<file path="src/rtl/wb_regfile.sv">
// wb_regfile: write-back stage register file.
//
// Takes the EX/WB pipeline register outputs (regWrite, Rd, ALU result) and
// commits them into a 2**ADDR_W x DATA_W register file. Two combinational
// read ports serve the decode stage. A saturating commit counter and
// last-write status are kept for debug visibility.
//
// Optional feature macro: REGFILE_BYPASS_EN
//   defined   -> a read port addressing the register being committed this
//                cycle returns wb_data directly (write-through forwarding)
//   undefined -> read ports return the stored array value only
//
// Ports:
//   clock         in   rising-edge clock
//   reset         in   asynchronous, active-high reset
//   wb_regWrite   in   write strobe from EX/WB
//   wb_Rd         in   destination index from EX/WB
//   wb_data       in   ALU result from EX/WB
//   rs_addr       in   read port A index
//   rt_addr       in   read port B index
//   rs_data       out  read port A data (combinational)
//   rt_data       out  read port B data (combinational)
//   commit_count  out  committed writes since reset, saturating
//   last_Rd       out  index of the most recent committed write
//   last_valid    out  high once any write has committed since reset
module wb_regfile #(
    parameter int DATA_W  = 8,
    parameter int ADDR_W  = 3,
    parameter int R0_ZERO = 1,
    parameter int CNT_W   = 16
) (
    input  logic              clock,
    input  logic              reset,
    input  logic              wb_regWrite,
    input  logic [ADDR_W-1:0] wb_Rd,
    input  logic [DATA_W-1:0] wb_data,
    input  logic [ADDR_W-1:0] rs_addr,
    input  logic [ADDR_W-1:0] rt_addr,
    output logic [DATA_W-1:0] rs_data,
    output logic [DATA_W-1:0] rt_data,
    output logic [CNT_W-1:0]  commit_count,
    output logic [ADDR_W-1:0] last_Rd,
    output logic              last_valid
);

    localparam int DEPTH  = 2 ** ADDR_W;
    localparam int NUM_RD = 2;
    localparam logic [CNT_W-1:0] CNT_MAX = '1;

    logic [DEPTH-1:0][DATA_W-1:0] file_q, file_d;
    logic [CNT_W-1:0]             cnt_q, cnt_d;
    logic [ADDR_W-1:0]            last_rd_q, last_rd_d;
    logic                         last_valid_q, last_valid_d;
    logic                         commit;

    // regWrite gates everything, so X on wb_Rd/wb_data while regWrite=0
    // cannot reach any state element. Writes to R0 are dropped when it is
    // hardwired, so they neither touch the file nor count as commits.
    assign commit = wb_regWrite && !((R0_ZERO != 0) && (wb_Rd == '0));

    always_comb begin
        file_d       = file_q;
        cnt_d        = cnt_q;
        last_rd_d    = last_rd_q;
        last_valid_d = last_valid_q;
        if (commit) begin
            file_d[wb_Rd] = wb_data;
            last_rd_d     = wb_Rd;
            last_valid_d  = 1'b1;
            // hold at all-ones instead of wrapping
            if (cnt_q != CNT_MAX) begin
                cnt_d = cnt_q + 1'b1;
            end
        end
    end

    always_ff @(posedge clock or posedge reset) begin
        if (reset) begin
            file_q       <= '0;
            cnt_q        <= '0;
            last_rd_q    <= '0;
            last_valid_q <= 1'b0;
        end else begin
            file_q       <= file_d;
            cnt_q        <= cnt_d;
            last_rd_q    <= last_rd_d;
            last_valid_q <= last_valid_d;
        end
    end

    // Read ports: port 0 = rs, port 1 = rt.
    logic [NUM_RD-1:0][ADDR_W-1:0] rd_addr;
    logic [NUM_RD-1:0][DATA_W-1:0] rd_data;

    assign rd_addr = {rt_addr, rs_addr};

    for (genvar p = 0; p < NUM_RD; p++) begin : g_rd
        always_comb begin
            rd_data[p] = file_q[rd_addr[p]];
`ifdef REGFILE_BYPASS_EN
            // forward the value being committed this cycle
            if (commit && (rd_addr[p] == wb_Rd)) begin
                rd_data[p] = wb_data;
            end
`endif
            // hardwired zero wins over the stored value and any bypass
            if ((R0_ZERO != 0) && (rd_addr[p] == '0)) begin
                rd_data[p] = '0;
            end
        end
    end

    assign rs_data      = rd_data[0];
    assign rt_data      = rd_data[1];
    assign commit_count = cnt_q;
    assign last_Rd      = last_rd_q;
    assign last_valid   = last_valid_q;

endmodule

</file>
<file path="config.mk">
export PLATFORM = ihp-sg13g2
export DESIGN_NAME = wb_regfile
export DESIGN_NICKNAME = d
export VERILOG_FILES = /design/src/rtl/wb_regfile.sv
export SDC_FILE = /design/constraint.sdc
export NUM_CORES = 1
export LEC_CHECK = 0
export ABC_AREA = 1
export BUFFER_PORTS_ARGS = -buffer_cell sg13g2_buf_2
export CAP_MARGIN = 30
export CORE_ASPECT_RATIO = 0.75
export CORE_MARGIN = 24
export CORE_UTILIZATION = 55
export DETAILED_ROUTE_END_ITERATION = 8
export PLACE_DENSITY_LB_ADDON = 0.25
export SETUP_SLACK_MARGIN = 0.15
export SLEW_MARGIN = 20
export SYNTH_ARGS = -nofsm -noshare
export SYNTH_HDL_FRONTEND = slang
export SYNTH_SLANG_ARGS = --single-unit
</file>
<file path="constraint.sdc">
create_clock -name clock -period 3.49 [get_ports clock]
set_input_delay 0.1745 -clock clock [delete_from_list [all_inputs] [get_ports clock]]
set_output_delay 0.1745 -clock clock [all_outputs]
set_load 0.02 [all_outputs]
</file>
==> results of run 1 <==
==> Yosys cell counts <==
master	count	area share (%)
a21o_1	11	1.9
a21oi_1	45	5.5
a221oi_1	2	0.39
a22oi_1	21	3.1
buf_1	26	2.5
buf_4	2	0.39
buf_8	3	0.95
dfrbpq_1	76	50
inv_1	60	4.4
nand2_1	81	7.9
nand2_2	2	0.29
nand2b_1	5	0.61
nand3_1	35	4.3
nand4_1	2	0.29
nor2_1	18	1.8
nor2_2	1	0.15
nor2b_1	4	0.49
nor3_1	2	0.24
nor3_2	3	0.66
o21ai_1	103	13
xnor2_1	5	0.98
xor2_1	3	0.59
==> routing by layer <==
layer | routed length (um) | track usage [%] | share of wire [%] | up-vias
Metal5 | 0 | 0 | 0 | -
Metal4 | 505 | 0.117 | 3.1 | 0
Metal3 | 8390 | 15.1 | 51 | 111
Metal2 | 7660 | 18.6 | 46 | 1759
Metal1 | - | - | - | 1963
==> critical path, stage by stage (launching register included) <==
cell and delay (ps):
dfrbpq_1 230, nand2_2 100, nor3_2 170, nand4_1 260
nor3_2 210, nand4_1 310, nor3_2 160, nand3_1 260
buf_1 200, nand3_1 60, nand2_1 60
==> registers in the layout, indices dropped and copies added (netlist names) <==
name / cells
commit_count: 16
file_q: 56
last_Rd: 3
last_valid: 1
==> power by group <==
| part | internal [mW] | switching, mW |
|---|---|---|
| combinational | 0.133 | 0.220 |
| sequential | 1.37 | 0.0841 |
| clock | 0.348 | 0.230 |
==> path summary, 6_finish.rpt <==
check                                start                to  slack (ps)
setup / recovery           commit_count[0]  commit_count[12]        1330
hold / removal                  wb_data[7]        file_q[47]          30
setup reg to reg           commit_count[0]  commit_count[12]        1330
hold reg to reg                 last_valid        last_valid         290
max in group asynchronous            reset        file_q[42]        2330
min in group asynchronous            reset   commit_count[2]         240
==> cells by family (layout without fill, tap and decap cells) <==
kind of cell	after synthesis	in the layout	share of synthesized area, %
buf+inv	91	182	8.28
flops	76	76	50.1
simple gates	153	153	16.7
xor+xnor	8	8	1.56
compound gates	182	182	23.4
==> layout by cell type, fill, tap and decap left out, drive strengths merged, types with 4 or more instances in the layout <==
cell | netlist | final
a22oi | 21 | 21
a21o | 11 | 11
nand3 | 35 | 35
dfrbpq | 76 | 76
xnor2 | 5 | 5
buf | 31 | 118
nand2b | 5 | 5
nor2b | 4 | 4
nand2 | 83 | 83
inv | 60 | 64
nor3 | 5 | 5
o21ai | 103 | 103
a21oi | 45 | 45
nor2 | 19 | 19
==> per-stage QoR <==
step                      std cells  area, um^2
after floorplan                 510        7430
after global placement          580        7980
after detailed placement        580        7980
after CTS                       601        8390
after global routing            601        8390
final                           601        8390
==> final cells by class <==
cell class              instances  area (um^2)  share of cell area (%)
clock buffers                  17          392                    4.67
clock inverters                 4         21.8                   0.259
inverters                      60          327                    3.89
multi-input cells             343         3100                    36.9
flip-flops and latches         76         3720                    44.4
repair buffers                101          835                    9.94
==> metrics.txt, run 1 <==
status complete, but fails checks; failing checks fanout limit; Hold Slack 29.3 ps; WL final 16,600 um; setup tns final 0 ps; YS warnings 1; Setup Buffers After CTS 0; Leakage 312 nW; period utilization 61.8%; Top-Level Pins 56; fill count 644; crit path max fanout 8; Initial Utilization 58.7%; pre-CTS setup slack 1350 ps; Post-DRT Antenna Nets 0; fin crit period 2160 ps; Max Freq 0.464 GHz; Clk Latency, worst-skew pair 330 ps; Mapped Area 0.00743 mm^2; Hold Violations, Final 0; Total GRT Usage 8.37%; Slew @ Worst Pin 375 ps; max-slew violation count 0; Setup crit end kind flop; Initial DRC Count 240; Post-DP HPWL 13,000 um; CP arrival 2370 ps; global-route wire length before repair 25,600 um; CTS max path bufs 2; max-fanout violation count 1; CTS sink count 76; hold buffers post-CTS 0; PnR Total Power 2.38 mW; Post-Synthesis Cells 510; DIE HEIGHT 149 um; Pwr Density 284 mW/mm^2; final worst slack 1330 ps; fraction of the yosys area taken by sequential cells 50.1%; register bit total from synthesis 76; Num CTS Buffers 17; Worst Skew 2.14 ps; Residual DRC 0; total gr overflow 0; fin util 66.3%; routability cong. 0.496; Yosys cell types 22; type of origin of the critical path flop; CTS H-Tree Depth 4; IO Port Bufs 55; Critical Path RT 3700 ps; syn avg cell area 14.6 um^2; Pre-Repair DR Iteration Count 5; Layout Nets 619; core box area 0.0127 mm^2; VDD IR-drop max 2.88 mV; initial antenna violation count 0; largest net degree at the start of global routing 17; Taps Inserted 0; # diodes 0; layout cell share with drive strength beyond 1 13.1%; CTS clk-pin slew, worst paths 30 ps; Via density 6.38; Root Buffer buf_4; count of final setup violators 0; PostCTS Resize Cnt 0; row count 25; Slew HR 85.0%; hold depth 3; R2R depth 10; Setup CP Type flop to flop; via count 3,833; die width 182 um; number of global-route vias before repair 3,864; hold crit path type primary input to flop; CTS tree built; die area 0.0271 mm^2; MaxCap Viol Count 0; area growth from synthesis to layout 12.9%; Routed WL per cell 27.5 um; Syn Nets 530; RSZ-0062 raised after global routing false
Note: power is estimated with default switching activity, not from simulation.
==> inputs of run 2 (changes only) <==
Clock period 3.49 ns to 2.23 ns, I/O delays scaled along.
==> metrics.txt, run 2 (synthesis gave the netlist of run 1 again) <==
most common cell after layout, fill and taps aside o21ai_1; type of origin of the critical path flop; most frequent cells in the layout o21ai_1 (103), nand2_1 (81), dfrbpq_1 (76); Leakage 302 nW; placed cell areas 0.00801 mm^2; Total GRT Usage 8.59%; routability cong. 0.496; Residual DRC 0; CTS sink count 76; layout cell share with drive strength beyond 1 13.3%; CTS H-Tree Depth 4; Via density 6.29; Worst Skew 2.12 ps; die area 0.0271 mm^2; number of global-route vias before repair 3,948; Pwr Density 435 mW/mm^2; period utilization 85.8%; Clk Latency, worst-skew pair 340 ps; register with the most flip-flops file_q; Max Freq 0.523 GHz; # diodes 0; Slew HR 77.8%; Finished Cell Area 0.00863 mm^2; max reg flops 56; Post-DRT Antenna Nets 0; total gr overflow 0; max-slew violation count 0; Setup crit end kind flop; Critical Path RT 2450 ps; fin crit period 1910 ps; die width 182 um; PnR Total Power 3.75 mW; Top-Level Pins 56; CTS max path bufs 2; Initial Utilization 58.7%; Taps Inserted 0; failing checks fanout limit; max-fanout violation count 1; crit path max fanout 5; IO Port Bufs 55; status complete, but fails checks; global-route wire length before repair 26,100 um; CTS clk-pin slew, worst paths 30 ps; Pre-Repair DR Iteration Count 4; area growth from synthesis to layout 16.1%; CTS tree built; initial antenna violation count 0; Num CTS Buffers 17; largest net degree at the start of global routing 17; MaxCap Viol Count 0; RSZ-0062 raised after global routing false; Setup CP Type flop to flop; Hold Slack 21.9 ps; DIE HEIGHT 149 um; via count 3,919; core box area 0.0127 mm^2; VDD IR-drop max 5.22 mV; row count 25; Post-DP HPWL 13,100 um; CP arrival 2130 ps; Layout Nets 641; Hold Violations, Final 0; Root Buffer buf_4; setup tns final 0 ps; Routed WL per cell 27.3 um; hold crit path type primary input to flop; WL final 17,000 um; count of final setup violators 0; Slew @ Worst Pin 556 ps; Initial DRC Count 314
-- run 2: cell count changes in the layout (fill, tap and decap cells not counted), sizes merged --
cell         change
dlygate4sd3      +8
buf             +14
-- run 2: worst paths after layout --
kind                                 startpoint              end  slack (ps)  cells after the start
worst max register to register  commit_count[0]  commit_count[1]         320                     13
worst min register to register       last_valid       last_valid         290                      1
worst max-delay path            commit_count[0]  commit_count[1]         320                     13
max in group asynchronous                 reset       file_q[31]        1520                      5
min in group asynchronous                 reset       last_valid          90                      2
worst min-delay path                   wb_Rd[1]       last_Rd[1]          20                      3
-- run 2: timing repair --
item                                    4_1_cts  5_1_grt
resized for setup                             0        2
hold buffers                                  8        0
pin swaps                                     1        4
endpoints found under the setup margin        2       13
hold endpoints to repair                     23        0
setup buffers                                 2        8
-- run 2: area by class of cell --
type	instances	area [um^2]
Inverter	60	327
Clock buffer	17	392
Sequential cell	76	3720
Timing Repair Buffer	123	1070
Multi-Input combinational cell	343	3100
Fill cell	633	4020
Clock inverter	4	21.8
-- run 2: power breakdown --
| group | switching (mW) | internal (mW) |
|---|---|---|
| logic | 0.345 | 0.217 |
| clock network | 0.371 | 0.546 |
| registers | 0.130 | 2.14 |
| total | 0.846 | 2.91 |
-- run 2: metal layers --
layer | wire [um] | track usage, %
Metal2 | 7980 | 19.0
Metal4 | 500 | 0.201
Metal5 | 109 | 0
Metal3 | 8410 | 15.5
-- run 2: stage by stage --
| step | worst slack, ps | cells | utilization [%] |
|---|---|---|---|
| finish | 317 | 623 | 68.2 |
| CTS | 221 | 615 | 67.7 |
| detailed placement | 142 | 584 | 63.3 |
| floorplan | 532 | 510 | - |
| global route | 113 | 623 | 68.2 |
| global placement | 310 | 584 | 63.3 |
-- run 2: critical path, stage by stage, from the launching register on --
cell      delay [ps]
dfrbpq_1         240
nand2_2          110
nor3_2           180
nand4_1          140
buf_2            120
nor3_2           110
nand4_1          140
buf_2            130
buf_1             80
nor3_2           130
nand3_1          150
buf_1            140
nand3_1           60
nand2_1           60
==> inputs of run 3 (changes only) <==
Settings changed: CTS_BUF_LIST from default to sg13g2_buf_8.
==> metrics.txt, run 3 (synthesis gave the netlist of run 1 again) <==
die area 0.0271 mm^2; Post-DRT Antenna Nets 0; CTS H-Tree Depth 4; type of origin of the critical path flop; Residual DRC 0; wl on Metal2 7870 um; largest net degree at the start of global routing 17; Worst Skew 3.35 ps; WL final 17,000 um; Taps Inserted 0; global-route wire length before repair 26,000 um; Leakage 307 nW; layout cell share with drive strength beyond 1 13.5%; Initial Utilization 58.7%; hold depth 3; P_int 2.91 mW; crit path max fanout 5; setup tns final 0 ps; via count 3,906; register with the most flip-flops file_q; MaxCap Viol Count 0; routability cong. 0.496; Net Sw Frac 22.4%; Clk Latency, worst-skew pair 230 ps; Top-Level Pins 56; row count 25; max-slew violation count 0; Slew @ Worst Pin 581 ps; die width 182 um; RSZ-0062 raised after global routing false; status complete, but fails checks; number of global-route vias before repair 3,907; # diodes 0; Total GRT Usage 8.57%; failing checks fanout limit; initial antenna violation count 0; Setup CP Type flop to flop; fin crit period 1910 ps; CP arrival 2020 ps; Via density 6.35; max-fanout violation count 1; Seq pwr share 60.5%; Pre-Repair DR Iteration Count 4; Num CTS Buffers 17; DR WL Metal4 702 um; area of the multi-input gates 0.00310 mm^2; core box area 0.0127 mm^2; R2R depth 13; Psw 0.843 mW; Reg area 0.00372 mm^2; IO Port Bufs 55; total gr overflow 0; CTS tree built; CTS clk-pin slew, worst paths 30 ps; area growth from synthesis to layout 14.5%; proportion of power drawn by the clock network 24.7%; fill count 638; Root Buffer buf_8; Setup crit end kind flop; CTS sink count 76; max reg flops 56; Pwr Density 441 mW/mm^2; Max Freq 0.523 GHz; most frequent cells in the layout o21ai_1 (103), nand2_1 (81), dfrbpq_1 (76); VDD IR-drop max 7.79 mV; placed cell areas 0.00801 mm^2; Post-DP HPWL 13,100 um; Critical Path RT 2340 ps; Hold Violations, Final 0; DIE HEIGHT 149 um; count of final setup violators 0; Slew HR 76.8%; period utilization 85.8%; Finished Cell Area 0.00851 mm^2; Initial DRC Count 241; most common cell after layout, fill and taps aside o21ai_1; hold crit path type primary input to flop; Metal3 routed WL 8270 um; Routed WL per cell 27.6 um; combinational share of power 14.7%; CTS max path bufs 2; Layout Nets 633
## run 3: changes by cell type in the layout (fill, tap and decap cells not counted), sizes merged
cell | previous run | this run
dlygate4sd3 | 8 | 0
## run 3: power groups by stage
| stage | Sequential [mW] | Clock (mW) | Combinational, mW |
|---|---|---|---|
| after floorplan | 2.27 | 0 | 0.341 |
| after global placement | 2.27 | 0 | 0.532 |
| after detailed placement | 2.28 | 0 | 0.546 |
| after CTS | 2.27 | 0.942 | 0.550 |
| after global routing | 2.29 | 0.995 | 0.614 |
| final | 2.27 | 0.929 | 0.554 |
## run 3: final cells by class
type,count,area share (%)
Multi-Input combinational cell,343,36.4
Timing Repair Buffer,115,11.1
Sequential cell,76,43.7
Clock buffer,17,4.71
Clock inverter,4,0.256
Inverter,60,3.84
## run 3: metrics by stage
step	utilization (%)	power [mW]	cells	hold slack, ps	setup slack, ps
6_report	67.3	3.76	615	69.2	316
5_1_grt	67.3	3.90	615	58.6	102
4_1_cts	66.8	3.76	607	54.4	222
3_5_place_dp	63.3	2.83	584	279	142
3_3_place_gp	63.3	2.81	584	278	310
2_1_floorplan	-	2.61	510	211	532
## run 3: worst max-delay path, stage by stage (launching register included)
cell	delay [ps]
dfrbpq_1	230
nand2_2	110
nor3_2	180
nand4_1	150
buf_2	120
nor3_2	110
nand4_1	140
buf_2	130
buf_1	80
nor3_2	130
nand3_1	150
buf_1	140
nand3_1	60
nand2_1	60
## run 3: per-layer routing
metal | up-vias | part of all wire [%] | global-route usage [%]
Metal5 | - | 0.72 | 0.0645
Metal2 | 1783 | 46 | 19.4
Metal3 | 121 | 49 | 15.1
Metal4 | 13 | 4.1 | 0.235
Metal1 | 1989 | - | -
## run 3: worst paths after layout
check                                     start               to  slack (ps)
worst max-delay path            commit_count[0]  commit_count[1]         320
worst min-delay path                 wb_data[7]       file_q[31]          70
worst max register to register  commit_count[0]  commit_count[1]         320
worst min register to register       last_valid       last_valid         290
max in group asynchronous                 reset       file_q[31]        1410
min in group asynchronous                 reset       last_valid         200
## run 3: what timing repair did
item                                    4_1_cts  5_1_grt
endpoints found under the setup margin        1       13
setup buffers                                 2        8
resized for setup                             0        2
pin swaps                                     1        4
hold buffers                                  0        0
